## src/rtl/wb_pkg.sv

```systemverilog
// Shared types for the 2x2 Wishbone B4 classic interconnect: FSM states,
// master/slave indices and the per-slave response bundle.
package wb_pkg;

    typedef enum logic {
        IDLE = 1'b0,
        BUSY = 1'b1
    } state_t;

    localparam int N_MST = 2;
    localparam int N_SLV = 2;
    localparam int M0    = 0;
    localparam int M1    = 1;
    localparam int S0    = 0;
    localparam int S1    = 1;

    typedef struct packed {
        logic ack;
        logic err;
        logic rty;
    } wb_resp_t;

    function automatic logic [N_MST-1:0] gnt_onehot(input logic idx);
        return idx ? 2'b10 : 2'b01;
    endfunction

endpackage

```

## src/rtl/wb_addr_decode.sv

```systemverilog
// Combinational address decoder: one-hot slave select plus miss flag.
// Slave 0 wins when both windows match.
module wb_addr_decode
    import wb_pkg::*;
#(
    parameter logic [31:0] S0_BASE = 32'h1000_0000,
    parameter logic [31:0] S0_MASK = 32'hFFFF_F800,
    parameter logic [31:0] S1_BASE = 32'h4000_0000,
    parameter logic [31:0] S1_MASK = 32'hFFFF_FFF0
) (
    input  logic [31:0]      i_adr,
    output logic [N_SLV-1:0] o_sel,
    output logic             o_miss
);

    logic w_hit0;
    logic w_hit1;

    assign w_hit0    = ((i_adr & S0_MASK) == S0_BASE);
    assign w_hit1    = ((i_adr & S1_MASK) == S1_BASE);
    assign o_sel[S0] = w_hit0;
    assign o_sel[S1] = w_hit1 & ~w_hit0;
    assign o_miss    = ~(w_hit0 | w_hit1);

endmodule

```

## src/rtl/wb_interconnect.sv

```systemverilog
// 2-master x 2-slave Wishbone B4 classic interconnect with round-robin arbitration.
// Optional slave-response timeout enabled by defining WB_ICON_TIMEOUT_EN.
module wb_interconnect
    import wb_pkg::*;
#(
    parameter logic [31:0] S0_BASE = 32'h1000_0000,
    parameter logic [31:0] S0_MASK = 32'hFFFF_F800,
    parameter logic [31:0] S1_BASE = 32'h4000_0000,
    parameter logic [31:0] S1_MASK = 32'hFFFF_FFF0
`ifdef WB_ICON_TIMEOUT_EN
    ,
    parameter int          TIMEOUT = 16
`endif
) (
    input  logic        clk_i,
    input  logic        rst_ni,
    input  logic [1:0]  m_cyc_i,
    input  logic [1:0]  m_stb_i,
    input  logic [1:0]  m_we_i,
    input  logic [63:0] m_adr_i,
    input  logic [7:0]  m_sel_i,
    input  logic [63:0] m_dat_i,
    output logic [31:0] m_dat_o,
    output logic [1:0]  m_ack_o,
    output logic [1:0]  m_err_o,
    output logic [1:0]  m_rty_o,
    output logic        s_cyc_o,
    output logic [1:0]  s_stb_o,
    output logic        s_we_o,
    output logic [31:0] s_adr_o,
    output logic [3:0]  s_sel_o,
    output logic [31:0] s_dat_o,
    input  logic [63:0] s_dat_i,
    input  logic [1:0]  s_ack_i,
    input  logic [1:0]  s_err_i,
    input  logic [1:0]  s_rty_i
);

    state_t r_state;
    state_t w_state_nxt;
    logic   r_grant;
    logic   w_grant_nxt;
    logic   r_last_grant;
    logic   w_last_nxt;

    logic        w_gnt_cyc;
    logic        w_gnt_stb;
    logic        w_gnt_we;
    logic [31:0] w_gnt_adr;
    logic [3:0]  w_gnt_sel;
    logic [31:0] w_gnt_dat;
    logic        w_act;

    logic [N_SLV-1:0] w_sel;
    logic             w_miss;
    wb_resp_t         w_resp;
    logic [31:0]      w_rdata;
    logic             r_miss_err;
    logic             w_to_err;
    logic [1:0]       w_gnt_vec;

    always_ff @(posedge clk_i or negedge rst_ni) begin
        if (!rst_ni) begin
            r_state      <= IDLE;
            r_grant      <= 1'b0;
            r_last_grant <= 1'b1;
        end else begin
            r_state      <= w_state_nxt;
            r_grant      <= w_grant_nxt;
            r_last_grant <= w_last_nxt;
        end
    end

    // Tie goes to whichever master was not served last; the grant holds until its cyc drops.
    always_comb begin
        w_state_nxt = r_state;
        w_grant_nxt = r_grant;
        w_last_nxt  = r_last_grant;
        case (r_state)
            IDLE: begin
                if (|m_cyc_i) begin
                    w_state_nxt = BUSY;
                    w_grant_nxt = (&m_cyc_i) ? ~r_last_grant : m_cyc_i[M1];
                end
            end
            BUSY: begin
                if (!w_gnt_cyc) begin
                    w_state_nxt = IDLE;
                    w_last_nxt  = r_grant;
                end
            end
            default: w_state_nxt = IDLE;
        endcase
    end

    assign w_gnt_cyc = m_cyc_i[r_grant];
    assign w_gnt_stb = m_stb_i[r_grant];
    assign w_gnt_we  = m_we_i[r_grant];
    assign w_gnt_adr = r_grant ? m_adr_i[63:32] : m_adr_i[31:0];
    assign w_gnt_sel = r_grant ? m_sel_i[7:4]   : m_sel_i[3:0];
    assign w_gnt_dat = r_grant ? m_dat_i[63:32] : m_dat_i[31:0];

    // State resets asynchronously, so everything gated by w_act drops the moment rst_ni falls.
    assign w_act = (r_state == BUSY) & w_gnt_cyc;

    wb_addr_decode #(
        .S0_BASE (S0_BASE),
        .S0_MASK (S0_MASK),
        .S1_BASE (S1_BASE),
        .S1_MASK (S1_MASK)
    ) u_decode (
        .i_adr  (w_gnt_adr),
        .o_sel  (w_sel),
        .o_miss (w_miss)
    );

    assign s_cyc_o = w_act;
    assign s_stb_o = (w_act & w_gnt_stb) ? w_sel : 2'b00;
    assign s_we_o  = w_act & w_gnt_we;
    assign s_adr_o = w_act ? w_gnt_adr : 32'h0;
    assign s_sel_o = w_act ? w_gnt_sel : 4'h0;
    assign s_dat_o = w_act ? w_gnt_dat : 32'h0;

    always_comb begin
        w_resp  = '0;
        w_rdata = 32'h0;
        if (w_sel[S0]) begin
            w_resp  = '{ack: s_ack_i[S0], err: s_err_i[S0], rty: s_rty_i[S0]};
            w_rdata = s_dat_i[31:0];
        end else if (w_sel[S1]) begin
            w_resp  = '{ack: s_ack_i[S1], err: s_err_i[S1], rty: s_rty_i[S1]};
            w_rdata = s_dat_i[63:32];
        end
    end

    // Unmapped strobe: one-cycle err, re-armed every other cycle while stb stays high.
    always_ff @(posedge clk_i or negedge rst_ni) begin
        if (!rst_ni) begin
            r_miss_err <= 1'b0;
        end else begin
            r_miss_err <= w_act & w_gnt_stb & w_miss & ~r_miss_err;
        end
    end

`ifdef WB_ICON_TIMEOUT_EN
    localparam int CNT_W = $clog2(TIMEOUT + 1);

    logic [CNT_W-1:0] r_to_cnt;
    logic             r_to_err;
    logic             w_to_run;

    assign w_to_run = w_act & w_gnt_stb & (|w_sel) & ~r_to_err
                    & ~(w_resp.ack | w_resp.err | w_resp.rty);

    always_ff @(posedge clk_i or negedge rst_ni) begin
        if (!rst_ni) begin
            r_to_cnt <= '0;
            r_to_err <= 1'b0;
        end else if (w_to_run) begin
            if (r_to_cnt == CNT_W'(TIMEOUT - 1)) begin
                r_to_cnt <= '0;
                r_to_err <= 1'b1;
            end else begin
                r_to_cnt <= r_to_cnt + 1'b1;
                r_to_err <= 1'b0;
            end
        end else begin
            r_to_cnt <= '0;
            r_to_err <= 1'b0;
        end
    end

    assign w_to_err = r_to_err;
`else
    assign w_to_err = 1'b0;
`endif

    assign w_gnt_vec = gnt_onehot(r_grant);
    assign m_ack_o   = (w_act & w_resp.ack) ? w_gnt_vec : 2'b00;
    assign m_err_o   = (w_act & (w_resp.err | r_miss_err | w_to_err)) ? w_gnt_vec : 2'b00;
    assign m_rty_o   = (w_act & w_resp.rty) ? w_gnt_vec : 2'b00;
    assign m_dat_o   = w_act ? w_rdata : 32'h0;

    // A slave driving ack and err together is passed through but flagged here.
    a_ack_err_excl: assert property (@(posedge clk_i) disable iff (!rst_ni)
        !(w_act && w_resp.ack && w_resp.err));

endmodule

```

## config.mk

```make
export PLATFORM = ihp-sg13g2
export DESIGN_NAME = wb_interconnect
export DESIGN_NICKNAME = d
export VERILOG_FILES = /design/src/rtl/wb_pkg.sv /design/src/rtl/wb_addr_decode.sv /design/src/rtl/wb_interconnect.sv
export SDC_FILE = /design/constraint.sdc
export NUM_CORES = 1
export LEC_CHECK = 0
export ABC_AREA = 1
export BUFFER_PORTS_ARGS = -buffer_cell sg13g2_buf_2
export CORE_UTILIZATION = 36
export CTS_CLUSTER_SIZE = 5
export DETAILED_ROUTE_END_ITERATION = 8
export PLACE_DENSITY = 0.83
export REMOVE_ABC_BUFFERS = 1
export SLEW_MARGIN = 20
export SYNTH_ARGS = -nofsm -noshare
export SYNTH_HDL_FRONTEND = slang
export SYNTH_SLANG_ARGS = --single-unit
```

## constraint.sdc

```tcl
create_clock -name clk_i -period 2.1 [get_ports clk_i]
set_input_delay 0.42 -clock clk_i [delete_from_list [all_inputs] [get_ports clk_i]]
set_output_delay 0.42 -clock clk_i [all_outputs]
set_load 0.01 [all_outputs]
```

==> results of run 1 <==
registers in the layout, summed over array words and instances (netlist names):
name          flops
r_last_grant      1
r_state           1
r_miss_err        1
r_grant           1
cells in the mapped netlist (all sizes together):
cell type,instances
nand2,212
a21oi,77
buf,35
nor2,30
nor2b,24
inv,18
o21ai,15
nand2b,11
nor3,8
nand3,5
dfrbpq,4
nor4,1
worst paths after layout:
kind / endpoint / from / slack, ns
max: m_dat_o[6] / r_grant / 0.09
min: r_miss_err / r_miss_err / 0.27
max reg2reg: r_miss_err / r_grant / 0.71
min reg2reg: r_miss_err / r_miss_err / 0.27
max in group asynchronous: r_grant / rst_ni / 1.60
min in group asynchronous: r_last_grant / rst_ni / 0.47
kinds of logic after synthesis:
logic type | share of synthesized area, %
buf+inv | 13.2
simple gates | 57.3
flops | 4.86
compound gates | 24.6
per-stage QoR:
stage          util [%]  hold slack, ns
2_1_floorplan         -           0.241
3_3_place_gp       68.1           0.270
3_5_place_dp       68.1           0.256
4_1_cts            68.7           0.265
5_1_grt            70.3           0.281
6_report           70.3           0.266
repair_timing:
action | CTS | global route
gates resized for setup | 9 | 31
setup buffers | 0 | 3
pin swaps | 2 | 9
gates cloned | 0 | 0
endpoints found under the setup margin | 84 | 56
cell type report:
cell class | count | area (µm²)
inverter | 18 | 114
clock buffer | 3 | 43.5
timing repair buffer | 396 | 3780
multi-input combinational | 383 | 3400
sequential | 4 | 198
fill | 606 | 3190
power by group through the flow:
| stage | Combinational, mW | Clock (mW) | Sequential [mW] |
|---|---|---|---|
| after global routing | 2.15 | 0.0784 | 0.174 |
| after floorplan | 0.923 | 0 | 0.246 |
| after detailed placement | 1.86 | 0 | 0.171 |
| final | 1.97 | 0.0744 | 0.170 |
| after global placement | 1.81 | 0 | 0.170 |
| after CTS | 1.88 | 0.0754 | 0.172 |
per-layer routing:
metal / GRT usage [%] / routed length, µm
Metal4: 0 / 618
Metal3: 21.2 / 10000
Metal5: 0 / 4
Metal2: 31.0 / 9650
worst register-to-register path, stage delays in order (launching register included):
cell      delay [ns]
dfrbpq_2        0.21
buf_8           0.09
buf_4           0.11
buf_2           0.14
nor2_1          0.09
a21oi_2         0.09
nand2_1         0.10
buf_4           0.11
inv_1           0.04
nand2b_1        0.07
buf_1           0.08
nor4_1          0.13
==> flow_summary.json, run 1 <==
{
  "dr_total_vias": 4064,
  "hold_violations": 0,
  "ys_seq_area_share_pct": 4.86,
  "crit_type": "flop to primary output",
  "drv_cap": 0,
  "drtIter0Drc": 307,
  "tightestPinTransition_ns": 0.157,
  "path_depth": 16,
  "hpwl_um": 18400,
  "synth_top_area_share_pct": 32.9,
  "tap_cells": 0,
  "layout_setup_ws_ns": 0.0898,
  "p_per_area_nw_per_um2": 294,
  "slew_headroom_pct": 93.8,
  "cts_tree": "done",
  "ys_types": 21,
  "clock-sinks": 4,
  "num_io_pins": 324,
  "diodes": 0,
  "layoutNonFillerInstCount": 804,
  "period_needed_ns": 2.01,
  "start_util_pct": 37.6,
  "crit_fanout": 8,
  "syn_area_per_cell_um2": 9.16,
  "clk_latency_ns": 0.15,
  "drive_above_1_share_pct": 55.2,
  "yosys.area.top_type": "nand2_1",
  "io_buffers": 323,
  "clk_pin_slew_worst_paths_ns": 0.03,
  "fmax_mhz": 497,
  "setup_tns_ns": 0,
  "final_area_um2": 7540,
  "finalMaxSlewViolations": 0,
  "required_ns": 1.68,
  "final_cell_mix": "buf_2 (331), nand2_1 (174), a21oi_1 (46), buf_1 (40), nand2_2 (38)",
  "finalCritPeriodShare_pct": 95.7,
  "antenna_found_initial": 0,
  "crit_chain": "buf_8 > inv_8 > buf_4 > nand2_1 > nand2_1 > nor2_2 > nand2_1 > nor2_2 > nand3_1 > nor2_2 > buf_8 > buf_8 > buf_8 > nand2_2 > a21oi_2 > buf_2",
  "grt_pass1_wl_um": 28300,
  "placedCellCount": 798,
  "power_frac_seq_pct": 7.7,
  "slowest_delay_ns": 0.21,
  "cp_num_buf_inv": 7,
  "clock_tree.buffer_depth": 2,
  "crit_top_cell": "buf_8",
  "ctsHoldBuffers": 0,
  "rr_worst_depth": 11,
  "netlist_area_um2": 4030,
  "via_per_inst": 5.05,
  "synthCells": 440,
  "drt_wl_total_um": 20300,
  "crit_slowest_cell": "dfrbpq_2",
  "ir_worst_vdd_uv": 14300,
  "power.internal_mw": 1.05,
  "drc_errors": 0,
  "place_ws_ns": 0.0695,
  "firstDrtPassIters": 5,
  "htreeDepth": 1,
  "setup_viol": 0,
  "clkPwrFrac_pct": 3.4,
  "crit_arrival_ns": 1.59,
  "gr-total-overflow": 0,
  "core_um2": 10700,
  "area_growth_pct": 86.9,
  "p_comb_share_pct": 89.0,
  "status": "finished, final reports clean",
  "antenna_left": 0,
  "num-nets-final": 1020,
  "hp-class": "flop to flop",
  "place_congestion": 0.631,
  "die-area_um2": 19800,
  "grt_pass1_vias": 3829,
  "numCtsBuffers": 3,
  "p_switching_mw": 1.16,
  "synth-seq-cells": 4,
  "ys.warnings.count": 1,
  "hold_depth": 1,
  "drv_fanout": 0,
  "cts-root-buf": "buf_4",
  "grt_max_degree": 9,
  "fp.dieH_um": 141,
  "leakage_nw": 258,
  "fp.dieW_um": 141,
  "dpl_cell_area_um2": 7310,
  "rows": 27,
  "cp_top_family": "simple AND/OR/NAND/NOR gates",
  "power.total_mw": 2.22,
  "ys_top_cells_by_area": "nand2_1 (33%), a21oi_1 (11%), a21oi_2 (10%)",
  "p_sw_share_pct": 52.5,
  "groute.usage.overall_pct": 12.8,
  "start_kind": "flop",
  "wl_per_cell_um": 25.2,
  "grt_setup_unrepaired": "true",
  "layout_commonest_cell": "buf_2",
  "crit_path_end_kind": "primary output",
  "clock_skew_ns": 0.00152
}
(Power assumes the default switching activity.)
==> run 2, diff against run 1 <==
--- a/config.mk
+++ b/config.mk
@@ -7,10 +7,13 @@
 export LEC_CHECK = 0
 export ABC_AREA = 1
 export BUFFER_PORTS_ARGS = -buffer_cell sg13g2_buf_2
-export CORE_UTILIZATION = 36
+export CELL_PAD_IN_SITES_DETAIL_PLACEMENT = 1
+export CELL_PAD_IN_SITES_GLOBAL_PLACEMENT = 2
+export CORE_UTILIZATION = 15
+export CTS_BUF_LIST = sg13g2_buf_4 sg13g2_buf_8
 export CTS_CLUSTER_SIZE = 5
 export DETAILED_ROUTE_END_ITERATION = 8
-export PLACE_DENSITY = 0.83
+export PLACE_DENSITY_LB_ADDON = 0.05
 export REMOVE_ABC_BUFFERS = 1
 export SLEW_MARGIN = 20
 export SYNTH_ARGS = -nofsm -noshare
==> run 2 against run 1 <==
Core utilization decreased by 42 points. Maximum frequency up 0.20%. Sequential share of layout area is the same. Cell count decreased by 0.12%. First-iteration DRC count is 70% lower. Setup slack gained 0.0040 ns. Die area grew 100%. Clock power rose by 77%. Sequential power hardly changed. Sequential cell count unchanged. Routed wire length increased by 20%. Via count down 5.1%. Largest power group unchanged.
==> flow_summary.json, run 2 (synthesis gave the netlist of run 1 again) <==
{
  "drive_above_1_share_pct": 56.2,
  "crit_arrival_ns": 1.59,
  "dr_total_vias": 3856,
  "crit_type": "flop to primary output",
  "drv_fanout": 0,
  "dr_wl_metal4_um": 158,
  "required_ns": 1.68,
  "place_congestion": 0.638,
  "p_comb_share_pct": 87.1,
  "htreeDepth": 1,
  "slew_headroom_pct": 93.3,
  "rows": 43,
  "cts_tree": "done",
  "fmax_mhz": 498,
  "grt_max_degree": 9,
  "setup_viol": 0,
  "crit_fanout": 8,
  "start_kind": "flop",
  "num-fill-cells": 2209,
  "clk_pin_slew_worst_paths_ns": 0.02,
  "antenna_left": 0,
  "tightestPinTransition_ns": 0.168,
  "hp-class": "flop to flop",
  "crit_path_end_kind": "primary output",
  "diodes": 0,
  "finalCritPeriodShare_pct": 95.5,
  "antenna_found_initial": 0,
  "drc_errors": 0,
  "start_util_pct": 15.2,
  "place_ws_ns": 0.0373,
  "final_cell_mix": "buf_2 (334), nand2_1 (172), a21oi_1 (46), nand2_2 (40), buf_1 (37)",
  "num_io_pins": 324,
  "via_per_inst": 4.80,
  "status": "finished, final reports clean",
  "num-nets-final": 1019,
  "power.internal_mw": 1.11,
  "groute.usage.overall_pct": 7.63,
  "layout_setup_ws_ns": 0.0938,
  "wl_metal2_um": 12100,
  "layout_commonest_cell": "buf_2",
  "layoutNonFillerInstCount": 803,
  "clkPwrFrac_pct": 5.6,
  "clock_skew_ns": 0.000174,
  "setup_tns_ns": 0,
  "p_switching_mw": 1.22,
  "hold_violations": 0,
  "p_per_area_nw_per_um2": 310,
  "drt_wl_total_um": 24200,
  "ir_worst_vdd_uv": 5750,
  "leakage_nw": 1160,
  "drv_cap": 0,
  "clock_tree.buffer_depth": 2,
  "area_growth_pct": 86.9,
  "gr-total-overflow": 0,
  "wl_per_cell_um": 30.2,
  "firstDrtPassIters": 4,
  "clock-sinks": 4,
  "grt_pass1_vias": 4272,
  "grt_setup_unrepaired": "true",
  "io_buffers": 323,
  "dr_wl_metal3_um": 12000,
  "p_sw_share_pct": 52.2,
  "cts-root-buf": "buf_8",
  "finalMaxSlewViolations": 0,
  "numCtsBuffers": 3,
  "period_needed_ns": 2.01,
  "tap_cells": 0,
  "clk_latency_ns": 0.12,
  "ctsHoldBuffers": 0,
  "die-area_um2": 39600,
  "fp.dieH_um": 199,
  "hpwl_um": 22100,
  "drtIter0Drc": 92,
  "power.total_mw": 2.33,
  "final_util_pct": 28.3,
  "fp.dieW_um": 199,
  "grt_pass1_wl_um": 33700,
  "power_frac_seq_pct": 7.2,
  "placedCellCount": 795,
  "core_um2": 26600
}
run 2: changes by cell type in the layout (fill, tap and decap cells not counted):
cell	change
buf_1	-3
buf_2	+3
buf_8	-1
nand2_1	-2
nand2_2	+2
nor2_1	-3
nor2_2	+3
run 2: worst max-delay path, cell delays in order (launching register included):
cell      delay [ns]
dfrbpq_2        0.19
buf_4           0.12
buf_2           0.12
o21ai_1         0.11
nor2_2          0.09
nor2b_1         0.11
nand3_1         0.09
buf_4           0.10
nor2_2          0.08
buf_4           0.13
a21oi_1         0.11
nor3_1          0.10
buf_2           0.11
run 2: worst paths after layout:
| kind | from | to | slack [ns] | depth (start not counted) |
|---|---|---|---|---|
| setup / recovery | r_grant | m_rty_o[1] | 0.09 | 12 |
| hold / removal | r_miss_err | r_miss_err | 0.26 | 1 |
| setup reg to reg | r_grant | r_miss_err | 0.73 | 11 |
| hold reg to reg | r_miss_err | r_miss_err | 0.26 | 1 |
| max in group asynchronous | rst_ni | r_last_grant | 1.58 | 1 |
| min in group asynchronous | rst_ni | r_grant | 0.50 | 1 |
run 2: layout make-up:
cell class,instances,area [µm²],area share [%]
clock buffer,3,70.8,0.939
inverter,18,114,1.52
multi-input combinational,383,3420,45.3
sequential,4,198,2.62
timing repair buffer,395,3740,49.6
run 2: timing repair:
action	4_1_cts	5_1_grt
setup buffers	1	4
gates cloned	0	0
setup endpoints to repair	43	85
gates resized for setup	12	37
pin swaps	0	13
run 2: metrics by stage:
| stage | hold slack, ns | cell area (µm²) |
|---|---|---|
| after floorplan | 0.241 | 3610 |
| after global placement | 0.265 | 7220 |
| after detailed placement | 0.256 | 7220 |
| after CTS | 0.264 | 7340 |
| after global routing | 0.279 | 7540 |
| final | 0.256 | 7540 |
run 2: per-layer routing:
metal	global-route usage, %	part of all wire (%)
Metal4	0	0.65
Metal2	17.5	50
Metal3	13.4	49
Metal5	0	0
run 2: power by group through the flow:
stage / logic, mW / registers (mW) / clock network [mW]
after floorplan: 0.923 / 0.246 / 0
after global placement: 1.95 / 0.167 / 0
after detailed placement: 1.97 / 0.166 / 0
after CTS: 2.00 / 0.168 / 0.133
after global routing: 2.27 / 0.172 / 0.137
final: 2.03 / 0.169 / 0.132
==> run 3, diff against run 2 <==
==> constraint.sdc (replaced) <==
create_clock -name clk_i -period 2.1 [get_ports clk_i]
set_input_delay 0.105 -clock clk_i [delete_from_list [all_inputs] [get_ports clk_i]]
set_output_delay 0.105 -clock clk_i [all_outputs]
set_load 0.01 [all_outputs]
==> run 3 against run 2 <==
Clock power is essentially flat. Via count shrank 1.5%. Non-clock buffer count shrank 5. Largest power group unchanged. Highest routed layer unchanged.
==> flow_summary.json, run 3 (synthesis gave the netlist of run 1 again) <==
{
  "core_um2": 26600,
  "ir_worst_vdd_uv": 11800,
  "rows": 43,
  "cts_tree": "done",
  "htreeDepth": 1,
  "status": "finished, final reports clean",
  "cts-root-buf": "buf_8",
  "finalMaxSlewViolations": 0,
  "num_io_pins": 324,
  "layout_commonest_cell": "buf_2",
  "grt_max_degree": 9,
  "grt_pass1_vias": 4237,
  "diodes": 0,
  "crit_start": "r_grant",
  "die-area_um2": 39600,
  "wl_metal2_um": 11600,
  "grt_pass1_wl_um": 32700,
  "via_per_inst": 4.76,
  "setup_viol": 0,
  "dr_total_vias": 3799,
  "dr_wl_metal3_um": 11800,
  "grt_setup_unrepaired": "false",
  "power.total_mw": 2.16,
  "crit_type": "flop to primary output",
  "clock_skew_ns": 0.00101,
  "fmax_mhz": 529,
  "r2r-start": "r_grant",
  "fin_hold_ws_ns": 0.205,
  "clock-sinks": 4,
  "finalCritPeriodShare_pct": 89.9,
  "crit_fanout": 8,
  "leakage_nw": 1160,
  "crit_path_end_kind": "primary output",
  "hpwl_um": 21700,
  "start_util_pct": 15.2,
  "slew_headroom_pct": 92.1,
  "tap_cells": 0,
  "gr-total-overflow": 0,
  "drv_fanout": 0,
  "setup_tns_ns": 0,
  "num-fill-cells": 2244,
  "drt_wl_total_um": 23500,
  "num-nets-final": 1014,
  "slowest_delay_ns": 0.23,
  "crit_arrival_ns": 1.78,
  "drtIter0Drc": 115,
  "io_buffers": 323,
  "cp_top_family": "buffers and inverters",
  "r2r_end": "r_miss_err",
  "numCtsBuffers": 3,
  "crit_chain": "buf_2 > buf_1 > nand2b_1 > nand2_1 > nand2_1 > nor2_1 > nor2b_2 > inv_1 > nor2_2 > buf_8 > buf_1 > buf_1 > nand2_2 > a21oi_2 > buf_2",
  "place_congestion": 0.619,
  "start_kind": "flop",
  "antenna_left": 0,
  "layoutNonFillerInstCount": 798,
  "final_util_pct": 26.9,
  "dr_wl_metal4_um": 78,
  "clk_pin_slew_worst_paths_ns": 0.02,
  "drv_cap": 0,
  "period_needed_ns": 1.89,
  "hold_violations": 0,
  "hp-class": "input port to async pin",
  "firstDrtPassIters": 4,
  "antenna_found_initial": 0,
  "r2r_slack_ns": 0.62,
  "drc_errors": 0,
  "placedCellCount": 791,
  "clk_latency_ns": 0.12,
  "p_per_area_nw_per_um2": 302,
  "clock_tree.buffer_depth": 2,
  "cp_num_buf_inv": 7,
  "fp.dieH_um": 199,
  "tightestPinTransition_ns": 0.198,
  "crit_slowest_cell": "dfrbpq_2",
  "crit_top_cell": "buf_1",
  "rr_worst_depth": 10,
  "drive_above_1_share_pct": 50.6,
  "required_ns": 2.00,
  "area_growth_pct": 77.8,
  "fp.dieW_um": 199,
  "wl_per_cell_um": 29.5,
  "groute.usage.overall_pct": 7.36,
  "final_cell_mix": "buf_2 (334), nand2_1 (182), buf_1 (53), a21oi_1 (48), nand2_2 (30)"
}
-- run 3: cell type report --
cell class	instances	area, µm²	share of cell area, %
Inverter	18	112	1.57
Multi-Input combinational cell	383	3310	46.2
Clock buffer	3	70.8	0.987
Sequential cell	4	198	2.76
Timing Repair Buffer	390	3480	48.5
-- run 3: repair_timing --
item / in CTS / in global routing
setup endpoints to repair: 20 / 49
hold buffers: 0 / 0
pin swaps: 1 / 0
setup buffers: 4 / 1
gates resized for setup: 5 / 6
-- run 3: worst max-delay path by stage --
stage / slack, ns / cells past startpoint / endpoint
after floorplan: -1.58 / 6 / r_miss_err
after global placement: 0.15 / 12 / m_dat_o[15]
after detailed placement: -0.04 / 13 / m_dat_o[31]
after CTS: 0.03 / 15 / m_dat_o[24]
after global routing: 0.001 / 11 / s_dat_o[15]
final: 0.21 / 15 / m_dat_o[18]
-- run 3: worst reg2reg max path, delay by kind of cell (launching register included) --
kind / cells / stage delay, ns
DFF: 1 / 0.23
buffers and inverters: 5 / 0.53
AOI/OAI and AO/OA: 1 / 0.14
and+or+nand+nor: 4 / 0.43
-- run 3: per-stage QoR --
| stage | cell area (µm²) | setup WS [ns] |
|---|---|---|
| final | 7170 | 0.211 |
| after global routing | 7170 | 0.00123 |
| after CTS | 7150 | 0.0322 |
| after detailed placement | 7030 | -0.0400 |
| after global placement | 7020 | 0.150 |
| after floorplan | 3610 | -1.58 |
-- run 3: layer usage --
metal	share of wire, %	vias to the layer above	track usage (%)
Metal1	-	2099	-
Metal2	49	1686	16.8
Metal3	50	14	13.0
Metal4	0.33	0	0
Metal5	0	-	0
-- run 3: power by group --
group | switching [mW] | internal, mW
clock | 0.0293 | 0.104
combinational | 1.11 | 0.748
sequential | 0.0244 | 0.152
